--- src/rtl/fetch_if.sv ---
// fetch_if: fetch front-end bundle between memory, decode/control and the sequencer
interface fetch_if #(parameter int n = 16);
  logic         imem_req;
  logic [n-1:0] imem_addr;
  logic         imem_gnt;
  logic         imem_rvalid;
  logic [n-1:0] imem_rdata;
  logic [n-1:0] instr;
  logic [4:0]   op;
  logic         instr_valid;
  logic         instr_ready;
  logic [n-1:0] pc;
  logic         pcsrc;
  logic         jump;
  logic [n-1:0] branch_target;
  logic [n-1:0] jump_target;
  logic [n-1:0] retired;
  modport master (
    output imem_req, imem_addr, instr, op, instr_valid, pc, retired,
    input  imem_gnt, imem_rvalid, imem_rdata, instr_ready, pcsrc, jump, branch_target, jump_target
  );
  modport slave (
    input  imem_req, imem_addr, instr, op, instr_valid, pc, retired,
    output imem_gnt, imem_rvalid, imem_rdata, instr_ready, pcsrc, jump, branch_target, jump_target
  );
endinterface

--- src/rtl/fetch_sequencer.sv ---
// fetch_sequencer: single-outstanding instruction fetch with PC ownership and redirect handling
module fetch_sequencer #(
  parameter int           n        = 16,
  parameter logic [n-1:0] RESET_PC = '0,
  parameter int           PC_INC   = 2
) (
  input  logic    clk,
  input  logic    reset_n,
  fetch_if.master bus
);
  typedef enum logic [1:0] {IDLE, REQ, WAIT, HOLD} state_t;
  localparam logic [n-1:0] ALIGN = PC_INC == 2 ? {{(n-1){1'b1}}, 1'b0} : '1;
  state_t       state_q, state_d;
  logic [n-1:0] fetch_pc_q, fetch_pc_d, instr_q, instr_d, pc_q, pc_d, retired_q, retired_d;
  logic         valid_q, valid_d;
  logic         load, accept;
  logic [n-1:0] redirect_pc;
  always_ff @(posedge clk or negedge reset_n) begin
    if (!reset_n) begin
      state_q    <= IDLE;
      fetch_pc_q <= RESET_PC;
      instr_q    <= '0;
      pc_q       <= '0;
      valid_q    <= 1'b0;
      retired_q  <= '0;
    end else begin
      state_q    <= state_d;
      fetch_pc_q <= fetch_pc_d;
      instr_q    <= instr_d;
      pc_q       <= pc_d;
      valid_q    <= valid_d;
      retired_q  <= retired_d;
    end
  end
  // rvalid only counts in WAIT; redirect inputs only matter on an accept in HOLD
  always_comb begin
    load        = state_q == WAIT && bus.imem_rvalid;
    accept      = state_q == HOLD && valid_q && bus.instr_ready;
    redirect_pc = bus.jump ? bus.jump_target & ALIGN : bus.pcsrc ? bus.branch_target & ALIGN : fetch_pc_q;
    fetch_pc_d  = load ? fetch_pc_q + n'(PC_INC) : accept ? redirect_pc : fetch_pc_q;
    instr_d     = load ? bus.imem_rdata : instr_q;
    pc_d        = load ? fetch_pc_q : pc_q;
    valid_d     = load || (valid_q && !accept);
    retired_d   = retired_q + n'(accept);
    state_d     = state_q;
    case (state_q)
      IDLE:    state_d = REQ;
      REQ:     state_d = bus.imem_gnt ? WAIT : REQ;
      WAIT:    state_d = bus.imem_rvalid ? HOLD : WAIT;
      default: state_d = accept ? REQ : HOLD;
    endcase
  end
  always_comb begin
    bus.imem_req    = state_q == REQ;
    bus.imem_addr   = fetch_pc_q;
    bus.instr       = instr_q;
    bus.op          = instr_q[n-1:n-5];
    bus.instr_valid = valid_q;
    bus.pc          = pc_q;
    bus.retired     = retired_q;
  end
endmodule

--- src/flat_wrapper.sv ---
// flat-port wrapper written by rule: the top's interface ports become plain ports
module fetch_sequencer_flat 
#(
  parameter int           n        = 16,
  parameter logic [n-1:0] RESET_PC = '0,
  parameter int           PC_INC   = 2
)
  (clk, reset_n, bus_imem_req, bus_imem_addr, bus_instr, bus_op, bus_instr_valid, bus_pc, bus_retired, bus_imem_gnt, bus_imem_rvalid, bus_imem_rdata, bus_instr_ready, bus_pcsrc, bus_jump, bus_branch_target, bus_jump_target);
  fetch_if #(.n(n)) bus_i ();
  input  logic clk;
  input  logic reset_n;
  output wire logic [$bits(bus_i.imem_req)-1:0] bus_imem_req;
  output wire logic [$bits(bus_i.imem_addr)-1:0] bus_imem_addr;
  output wire logic [$bits(bus_i.instr)-1:0] bus_instr;
  output wire logic [$bits(bus_i.op)-1:0] bus_op;
  output wire logic [$bits(bus_i.instr_valid)-1:0] bus_instr_valid;
  output wire logic [$bits(bus_i.pc)-1:0] bus_pc;
  output wire logic [$bits(bus_i.retired)-1:0] bus_retired;
  input wire logic [$bits(bus_i.imem_gnt)-1:0] bus_imem_gnt;
  input wire logic [$bits(bus_i.imem_rvalid)-1:0] bus_imem_rvalid;
  input wire logic [$bits(bus_i.imem_rdata)-1:0] bus_imem_rdata;
  input wire logic [$bits(bus_i.instr_ready)-1:0] bus_instr_ready;
  input wire logic [$bits(bus_i.pcsrc)-1:0] bus_pcsrc;
  input wire logic [$bits(bus_i.jump)-1:0] bus_jump;
  input wire logic [$bits(bus_i.branch_target)-1:0] bus_branch_target;
  input wire logic [$bits(bus_i.jump_target)-1:0] bus_jump_target;
  assign bus_imem_req = bus_i.imem_req;
  assign bus_imem_addr = bus_i.imem_addr;
  assign bus_instr = bus_i.instr;
  assign bus_op = bus_i.op;
  assign bus_instr_valid = bus_i.instr_valid;
  assign bus_pc = bus_i.pc;
  assign bus_retired = bus_i.retired;
  assign bus_i.imem_gnt = bus_imem_gnt;
  assign bus_i.imem_rvalid = bus_imem_rvalid;
  assign bus_i.imem_rdata = bus_imem_rdata;
  assign bus_i.instr_ready = bus_instr_ready;
  assign bus_i.pcsrc = bus_pcsrc;
  assign bus_i.jump = bus_jump;
  assign bus_i.branch_target = bus_branch_target;
  assign bus_i.jump_target = bus_jump_target;
  fetch_sequencer #(.n(n), .RESET_PC(RESET_PC), .PC_INC(PC_INC)) u_core (.clk(clk), .reset_n(reset_n), .bus(bus_i));
endmodule
--- config.mk ---
export PLATFORM = asap7
export DESIGN_NAME = fetch_sequencer_flat
export DESIGN_NICKNAME = d
export VERILOG_FILES = /design/src/rtl/fetch_if.sv /design/src/rtl/fetch_sequencer.sv /design/src/flat_wrapper.sv
export SDC_FILE = /design/constraint.sdc
export NUM_CORES = 1
export LEC_CHECK = 0
export BUFFER_PORTS_ARGS = -buffer_cell BUFx2_ASAP7_75t_R
export CAP_MARGIN = 20
export CORE_MARGIN = 2
export CORE_UTILIZATION = 30
export CORNER = TC
export CTS_CLUSTER_DIAMETER = 20
export CTS_CLUSTER_SIZE = 20
export DETAILED_ROUTE_END_ITERATION = 16
export PLACE_DENSITY = 0.61
export RECOVER_POWER = 100
export SLEW_MARGIN = 40
export SYNTH_ARGS = -nofsm -noshare
export SYNTH_HDL_FRONTEND = slang
export SYNTH_SLANG_ARGS = --single-unit
--- constraint.sdc ---
# times in ps, capacitances in fF
create_clock -name clk -period 700 [get_ports clk]
set_input_delay 140 -clock clk [delete_from_list [all_inputs] [get_ports clk]]
set_output_delay 140 -clock clk [all_outputs]
set_load 2 [all_outputs]
==> flow_metrics.tcl, run 1 <==
set metrics [dict create \
    status "finished clean" \
    wl_microns 1250 \
    post-dp-hpwl_microns 965 \
    cts_setup_buffers 0 \
    synth-compound-area-share_pct 18.6 \
    cts_sinks 65 \
    combPwrFrac_pct 44.1 \
    finalCritPeriodShare_pct 56.8 \
    fp-row-count 47 \
    htree_num_levels 3 \
    cts.reportedPaths.clkPinSlew_ps 22 \
    synthFlopType "DFFASRHQNx1" \
    cp_max_fo 58 \
    final_cell_area_sq_um 64.8 \
    wire_per_inst_microns 1.95 \
    final_cell_mix "BUFx2 (125), INVx1 (73), DFFASRHQNx1 (65), TIEHIx1 (65), AO21x1 (39)" \
    vias 3685 \
    dpl-instance-area_sq_um 63.2 \
    dieHeight_microns 16.9 \
    die_area_sq_um 285 \
    first_iter_violations 80 \
    p_sw_uw 195 \
    initial_utilization_pct 30.6 \
    internal_power_uw 337 \
    cts_buffer_depth 2 \
    criticalPathCategory "reg -> reg" \
    synthToLayoutAreaGrowth_pct 30.3 \
    placed_cells 624 \
    leakagePower_nw 44.1 \
    die_x_microns 16.9 \
    min_period_ps 397 \
    synth_comb_area_leader "compound AO/OA/AOI/OAI gates" \
    fmax_ghz 2.52 \
    finalHoldViolations 0 \
    cp.arrival_ps 444 \
    pin_count 126 \
    cts_inserted_buffers 9 \
    synthDistinctLibCells 32 \
    synth_cells 362 \
    synth_xor_area_share_pct 3.61 \
    finish.net_count 596 \
    finClkSkew_ps 4.25 \
    grt_start_max_net_pins 59 \
    clkPwrFrac_pct 17.3 \
    worst_setup_path_start_kind "register" \
    r2r_slack_ps 303 \
    design.core.area_sq_um 162 \
    grt_pass1_wl_microns 1900 \
    worst-slew-pin-transition_ps 242 \
    crit_chain "INVx1 > AND3x1 > BUFx2 > NAND2x1 > OAI22x1 > AO21x1" \
    cp-end-kind "register" \
    crit_path_end "u_core.bus.imem_addr[14]" \
    yosysSeqAreaShare_pct 49.6 \
    drive_above_1_share_pct 41.0 \
    postCtsResizedCells 0 \
    clk_latency_ps 63 \
    rsz0062_at_grt "no" \
    required_ps 746 \
    startpoint "u_core.state_q[1]" \
    layout_commonest_cell "BUFx2" \
    setup_viol 0 \
    async_flop_share_pct 100 \
    ir_worst_vdd_mv 1.37 \
    slowest_delay_ps 117 \
    synth_fa_ha_area_share_pct 0 \
    ys_ff_latch 65 \
    rr_endpoint "u_core.bus.imem_addr[14]" \
    drc 0 \
    firstDrtPassIters 3 \
    cts_tree "done" \
    drv_cap 0 \
    ys_warn_count 1 \
    vias_per_cell 5.76 \
    switching_share_pct 36.7 \
    grt_pass1_vias 3514 \
    gp_congestion 0.553 \
    fin_setup_tns_ps 0 \
    overflow 0 \
    cp_slowest_cell "BUFx2" \
    slew_headroom_pct 24.4 \
    worstHoldPathType "reg -> reg" \
    p_per_area_nw_per_um2 8220 \
    root_buffer "BUFx4" \
    syn-cell-area_sq_um 49.7 \
    numPortBuffers 121 \
    whs_path_depth 2 \
    fillers 826 \
    cts_hold_buffers 0 \
    finalMaxSlewViolations 0 \
    antenna_cells 0 \
    syn_area_per_cell_sq_um 0.137 \
    fin_hold_ws_ps 65.3 \
    synth-simple-area-share_pct 18.2 \
    r2r_cells 6 \
    antenna_left 0 \
    p_seq_share_pct 38.5 \
    worstReg2RegStart "u_core.state_q[1]" \
    final_cell_count_no_fill 640 \
    grtUsageTotal_pct 5.34 \
]
==> worst max-delay path, delay by kind of cell, from the launching register on <==
kind / cells / cell delay [ps]
AOI/OAI and AO/OA: 2 / 42
buffers and inverters: 2 / 144
DFF: 1 / 77
and+or+nand+nor: 2 / 96
==> metrics by stage <==
step,util (%),power [mW],worst slack [ps]
final,39.9,0.532,303
after global routing,39.9,0.556,285
after CTS,40.2,0.540,324
after detailed placement,38.9,0.447,257
after global placement,38.5,0.444,258
after floorplan,-,0.369,351
==> power groups by stage <==
stage,sequential (mW),combinational [mW],clock [mW]
finish,0.205,0.235,0.0922
global route,0.208,0.249,0.0982
CTS,0.205,0.240,0.0947
detailed placement,0.209,0.238,0
global placement,0.208,0.236,0
floorplan,0.202,0.168,0
==> synthesized netlist by cell type (2+ instances only) <==
cell	count	area, sq um
OAI21x1	6	0.700
OA21x2	22	2.25
NOR2x1	5	0.437
AND2x2	33	2.89
AO21x1	39	3.41
INVx1	73	3.19
AND3x1	6	0.525
OR5x1	2	0.233
XNOR2x1	2	0.350
AOI21x1	4	0.467
AO32x1	4	0.467
OA211x2	3	0.350
DFFASRHQNx1	65	24.6
OAI22x1	3	0.437
OR3x1	12	1.05
OR2x2	13	1.14
NAND2x1	20	1.75
OR4x1	7	0.714
XNOR2x2	9	1.44
AO22x1	2	0.262
BUFx2	21	1.53
==> how the worst min path moves through the flow <==
stage,start,to,slack [ps]
detailed placement,u_core.bus.retired[15],u_core.bus.retired[15],66
finish,u_core.bus.retired[15],u_core.bus.retired[15],65
CTS,u_core.bus.retired[15],u_core.bus.retired[15],66
floorplan,u_core.bus.imem_addr[9],u_core.bus.imem_addr[9],69
global placement,u_core.bus.retired[15],u_core.bus.retired[15],66
global route,u_core.bus.retired[15],u_core.bus.retired[15],68
==> registers in the layout, indices dropped and copies added, names as in the netlist <==
| register | flops |
|---|---|
| u_core.bus.retired | 16 |
| u_core.bus.instr | 16 |
| u_core.bus.pc | 15 |
| u_core.bus.instr_valid | 1 |
| u_core.bus.imem_addr | 15 |
| u_core.state_q | 2 |
==> per-layer routing <==
metal | part of all wire (%) | GRT usage, % | vias up | routed length, microns
M4 | 11 | 3.12 | 73 | 135
M2 | 38 | 10.9 | 1963 | 477
M5 | 4.9 | 1.78 | 0 | 61
M6 | 0 | 0 | 0 | 0
M7 | 0 | 0 | - | 0
M1 | - | - | 1438 | -
M3 | 46 | 10.3 | 211 | 576
==> kinds of logic after synthesis <==
kind of cell | after synthesis
AND/OR/NAND/NOR | 101
buffers and inverters | 95
AO/OA/AOI/OAI | 88
flip-flops | 65
XOR/XNOR | 11
other | 2
==> area by class of cell <==
| cell class | count | area (sq um) | share of cell area (%) |
|---|---|---|---|
| timing repair buffer | 125 | 9.11 | 14.1 |
| clock inverter | 2 | 0.175 | 0.270 |
| tie | 67 | 2.93 | 4.52 |
| clock buffer | 14 | 1.88 | 2.90 |
| inverter | 73 | 3.19 | 4.93 |
| sequential | 65 | 24.6 | 38.0 |
| tap | 94 | 2.74 | 4.23 |
| multi-input combinational | 200 | 20.1 | 31.0 |
(Power assumes the default switching activity.)
==> run 2, diff against run 1 <==
clock period = 370 ps   (was 700 ps; I/O delays follow)
==> flow_metrics.tcl, run 2 (synthesized netlist as in run 1, its figures left out) <==
set metrics [dict create \
    rsz0062_at_grt "no" \
    p_seq_share_pct 38.5 \
    combPwrFrac_pct 44.7 \
    grt_start_max_net_pins 46 \
    drc 0 \
    ir_worst_vdd_mv 3.09 \
    final_cell_area_sq_um 65.0 \
    wire_per_inst_microns 1.94 \
    cts_setup_buffers 0 \
    die_x_microns 16.9 \
    switching_share_pct 36.8 \
    wl_m4_microns 127 \
    initial_utilization_pct 30.6 \
    root_buffer "BUFx4" \
    dieHeight_microns 16.9 \
    vias_per_cell 5.92 \
    min_period_ps 320 \
    pin_count 126 \
    clkPwrFrac_pct 16.8 \
    firstDrtPassIters 3 \
    design.core.area_sq_um 162 \
    antenna_cells 0 \
    required_ps 427 \
    final_cell_mix "BUFx2 (127), INVx1 (73), DFFASRHQNx1 (65), TIEHIx1 (65), AO21x1 (39)" \
    overflow 0 \
    cts_hold_buffers 0 \
    finalCritPeriodShare_pct 86.6 \
    setup_viol 0 \
    grt_pass1_wl_microns 1910 \
    fmax_ghz 3.12 \
    worstHoldPathType "in -> async" \
    die_area_sq_um 285 \
    cts.reportedPaths.clkPinSlew_ps 22 \
    rr_endpoint "u_core.bus.imem_addr[3]" \
    wl_microns 1250 \
    worst_setup_path_start_kind "register" \
    criticalPathCategory "reg -> reg" \
    antenna_left 0 \
    p_sw_uw 370 \
    leakagePower_nw 44.6 \
    fin_setup_tns_ps 0 \
    cp_max_fo 37 \
    gp_congestion 0.566 \
    layout_commonest_cell "BUFx2" \
    finish.net_count 600 \
    post-dp-hpwl_microns 976 \
    dpl-instance-area_sq_um 63.2 \
    worst-slew-pin-transition_ps 202 \
    vias 3811 \
    synthToLayoutAreaGrowth_pct 30.8 \
    grt_pass1_vias 3583 \
    finalHoldViolations 0 \
    clk_latency_ps 63 \
    htree_num_levels 3 \
    status "finished clean" \
    cts_buffer_depth 2 \
    r2r_slack_ps 50 \
    drive_above_1_share_pct 41.5 \
    r2r_cells 6 \
    internal_power_uw 634 \
    p_per_area_nw_per_um2 15400 \
    cts_tree "done" \
    first_iter_violations 70 \
    wirelength_m2_microns 476 \
    drv_cap 0 \
    finalMaxSlewViolations 0 \
    cp-end-kind "register" \
    cts_inserted_buffers 9 \
    wl_m3_microns 568 \
    grtUsageTotal_pct 5.33 \
    cts_sinks 65 \
    worstReg2RegStart "u_core.state_q[1]" \
    cp.arrival_ps 378 \
    slew_headroom_pct 36.9 \
    finClkSkew_ps 3.86 \
    fp-row-count 47 \
    postCtsResizedCells 0 \
    numPortBuffers 121 \
]
-- run 2: cell count changes in the layout (fill, tap and decap cells not counted), sizes merged --
cell  delta
BUF      +4
-- run 2: worst max-delay path by stage --
stage | to | from | cells after the start | slack (ps)
after floorplan | u_core.bus.retired[15] | u_core.bus.retired[1] | 6 | 53
after global placement | u_core.bus.retired[15] | u_core.bus.retired[1] | 5 | 62
after detailed placement | u_core.bus.retired[15] | u_core.bus.retired[1] | 5 | 60
after CTS | u_core.bus.retired[15] | u_core.bus.retired[1] | 5 | 61
after global routing | u_core.bus.imem_addr[3] | u_core.state_q[1] | 6 | 35
final | u_core.bus.imem_addr[3] | u_core.state_q[1] | 6 | 50
-- run 2: power groups by stage --
stage | clock network [mW] | registers [mW] | logic (mW)
4_1_cts | 0.173 | 0.386 | 0.459
3_5_place_dp | 0 | 0.393 | 0.457
5_1_grt | 0.181 | 0.393 | 0.477
2_1_floorplan | 0 | 0.382 | 0.317
6_report | 0.169 | 0.386 | 0.449
3_3_place_gp | 0 | 0.391 | 0.453
-- run 2: cell type report --
| class | instances | area [sq um] |
|---|---|---|
| clock buffers | 14 | 1.78 |
| flip-flops and latches | 65 | 24.6 |
| multi-input cells | 200 | 20.1 |
| well taps | 94 | 2.74 |
| clock inverters | 2 | 0.190 |
| repair buffers | 129 | 9.45 |
| inverters | 73 | 3.19 |
| fillers | 861 | 97.4 |
| tie cells | 67 | 2.93 |
-- run 2: metrics by stage --
| stage | instances | hold slack [ps] | total power, mW | setup WS (ps) | util [%] |
|---|---|---|---|---|---|
| 2_1_floorplan | 427 | 52.8 | 0.699 | 52.6 | - |
| 3_3_place_gp | 628 | 66.0 | 0.845 | 62.3 | 38.9 |
| 3_5_place_dp | 628 | 67.8 | 0.849 | 60.4 | 38.9 |
| 4_1_cts | 644 | 19.3 | 1.02 | 60.9 | 40.2 |
| 5_1_grt | 644 | 16.3 | 1.05 | 34.6 | 40.0 |
| 6_report | 644 | 19.2 | 1.00 | 49.6 | 40.0 |
-- run 2: worst max-delay path, stage by stage, from the launching register on --
cell and delay (ps):
DFFASRHQNx1 77, INVx1 27, AND3x1 36, BUFx2 76, OA21x2 42, OAI21x1 9, OA211x2 38
-- run 2: routing by layer --
metal	global-route usage (%)	share of wire [%]	vias up
M7	0	0	-
M6	0	0	0
M5	2.34	6.1	0
M4	2.75	10	76
M3	10.3	45	227
M2	10.8	38	2062
M1	-	-	1446
==> run 3, diff against run 2 <==
REMOVE_ABC_BUFFERS = 1   (was default)
==> flow_metrics.tcl, run 3 (synthesized netlist as in run 1, its figures left out) <==
set metrics [dict create \
    status "finished clean" \
    slowest_delay_ps 75 \
    synthToLayoutAreaGrowth_pct 30.4 \
    min_period_ps 306 \
    firstDrtPassIters 4 \
    cp-end-kind "register" \
    dpl_worst_slack_ps 61.9 \
    post-route-util_pct 39.9 \
    wire_per_inst_microns 1.99 \
    cts_buffer_depth 2 \
    slew_headroom_pct 48.0 \
    cts_hold_buffers 0 \
    grt_pass1_vias 3629 \
    fin_setup_tns_ps 0 \
    rr_endpoint "u_core.bus.retired[15]" \
    root_buffer "BUFx4" \
    grt_pass1_wl_microns 1970 \
    cts_inserted_buffers 9 \
    wl_m4_microns 134 \
    rsz0062_at_grt "no" \
    layout_commonest_cell "BUFx2" \
    p_per_area_nw_per_um2 15300 \
    cts_setup_buffers 0 \
    die_area_sq_um 285 \
    grt_start_max_net_pins 47 \
    cts_sinks 65 \
    cp_slowest_cell "DFFASRHQNx1" \
    dieHeight_microns 16.9 \
    worstHoldPathType "in -> async" \
    final_cell_mix "BUFx2 (127), INVx1 (73), DFFASRHQNx1 (65), TIEHIx1 (65), AO21x1 (39)" \
    die_x_microns 16.9 \
    finish.net_count 599 \
    vias_per_cell 5.81 \
    cp.arrival_ps 351 \
    worst_setup_path_start_kind "register" \
    wirelength_m2_microns 489 \
    drc 0 \
    criticalPathCategory "reg -> reg" \
    pin_count 126 \
    htree_num_levels 3 \
    r2r_cells 5 \
    worst-slew-pin-transition_ps 166 \
    leakagePower_nw 44.4 \
    fp-row-count 47 \
    vias 3729 \
    cts_tree "done" \
    dpl-instance-area_sq_um 63.2 \
    crit_chain "OR4x1 > OR5x1 > OR3x1 > OR5x1 > XNOR2x1" \
    crit_top_cell "OR5x1" \
    r2r_slack_ps 64 \
    final_cell_area_sq_um 64.8 \
    overflow 0 \
    worstReg2RegStart "u_core.bus.retired[1]" \
    numPortBuffers 121 \
    placed_cells 627 \
    fmax_ghz 3.27 \
    cp_max_fo 6 \
    final_cell_count_no_fill 642 \
    ir_worst_vdd_mv 2.78 \
    drv_cap 0 \
    finalCritPeriodShare_pct 82.6 \
    finClkSkew_ps 4.07 \
    antenna_left 0 \
    wl_m3_microns 569 \
    drive_above_1_share_pct 41.2 \
    finalHoldViolations 0 \
    setup_viol 0 \
    clk_latency_ps 63 \
    design.core.area_sq_um 162 \
    fin_ws_ps 64.3 \
    grtUsageTotal_pct 5.53 \
    wl_microns 1280 \
    postCtsResizedCells 0 \
    antenna_cells 0 \
    initial_utilization_pct 30.6 \
    gp_congestion 0.538 \
    required_ps 415 \
    cts.reportedPaths.clkPinSlew_ps 22 \
    post-dp-hpwl_microns 995 \
    finalMaxSlewViolations 0 \
    first_iter_violations 58 \
]
run 3: worst max-delay path, delay by kind of cell, from the launching register on:
family        cells  cell delay, ps
xor+xnor          1              14
simple gates      4             198
flops             1              75
run 3: how the worst max path moves through the flow:
stage | cells after the start | end | startpoint
2_1_floorplan | 5 | u_core.bus.imem_addr[9] | u_core.state_q[1]
3_3_place_gp | 7 | u_core.bus.imem_addr[2] | bus_jump
3_5_place_dp | 5 | u_core.bus.retired[15] | u_core.bus.retired[1]
4_1_cts | 5 | u_core.bus.retired[15] | u_core.bus.retired[1]
5_1_grt | 5 | u_core.bus.retired[15] | u_core.bus.retired[1]
6_report | 5 | u_core.bus.retired[15] | u_core.bus.retired[1]
run 3: stage by stage:
step	hold WS (ps)	power, mW
2_1_floorplan	52.8	0.686
3_3_place_gp	65.9	0.843
3_5_place_dp	66.8	0.849
4_1_cts	28.0	1.01
5_1_grt	23.1	1.04
6_report	24.0	0.993
run 3: metal layers:
| metal | part of all wire (%) | GRT usage (%) |
|---|---|---|
| M2 | 38 | 11.3 |
| M3 | 44 | 10.2 |
| M4 | 10 | 3.25 |
| M5 | 6.6 | 2.50 |
| M6 | 0 | 0 |
| M7 | 0 | 0 |
run 3: area by class of cell:
| class | instances | area, sq um |
|---|---|---|
| inverters | 73 | 3.19 |
| tie cells | 67 | 2.93 |
| multi-input cells | 200 | 20.1 |
| well taps | 94 | 2.74 |
| clock inverters | 1 | 0.0875 |
| clock buffers | 14 | 1.72 |
| flip-flops and latches | 65 | 24.6 |
| fillers | 853 | 97.6 |
| repair buffers | 128 | 9.42 |
run 3: where the power goes:
part / switching, mW / leakage [nW] / internal (mW)
registers: 0.0631 / 11.6 / 0.325
logic: 0.230 / 30.6 / 0.216
clock network: 0.0731 / 2.27 / 0.0856
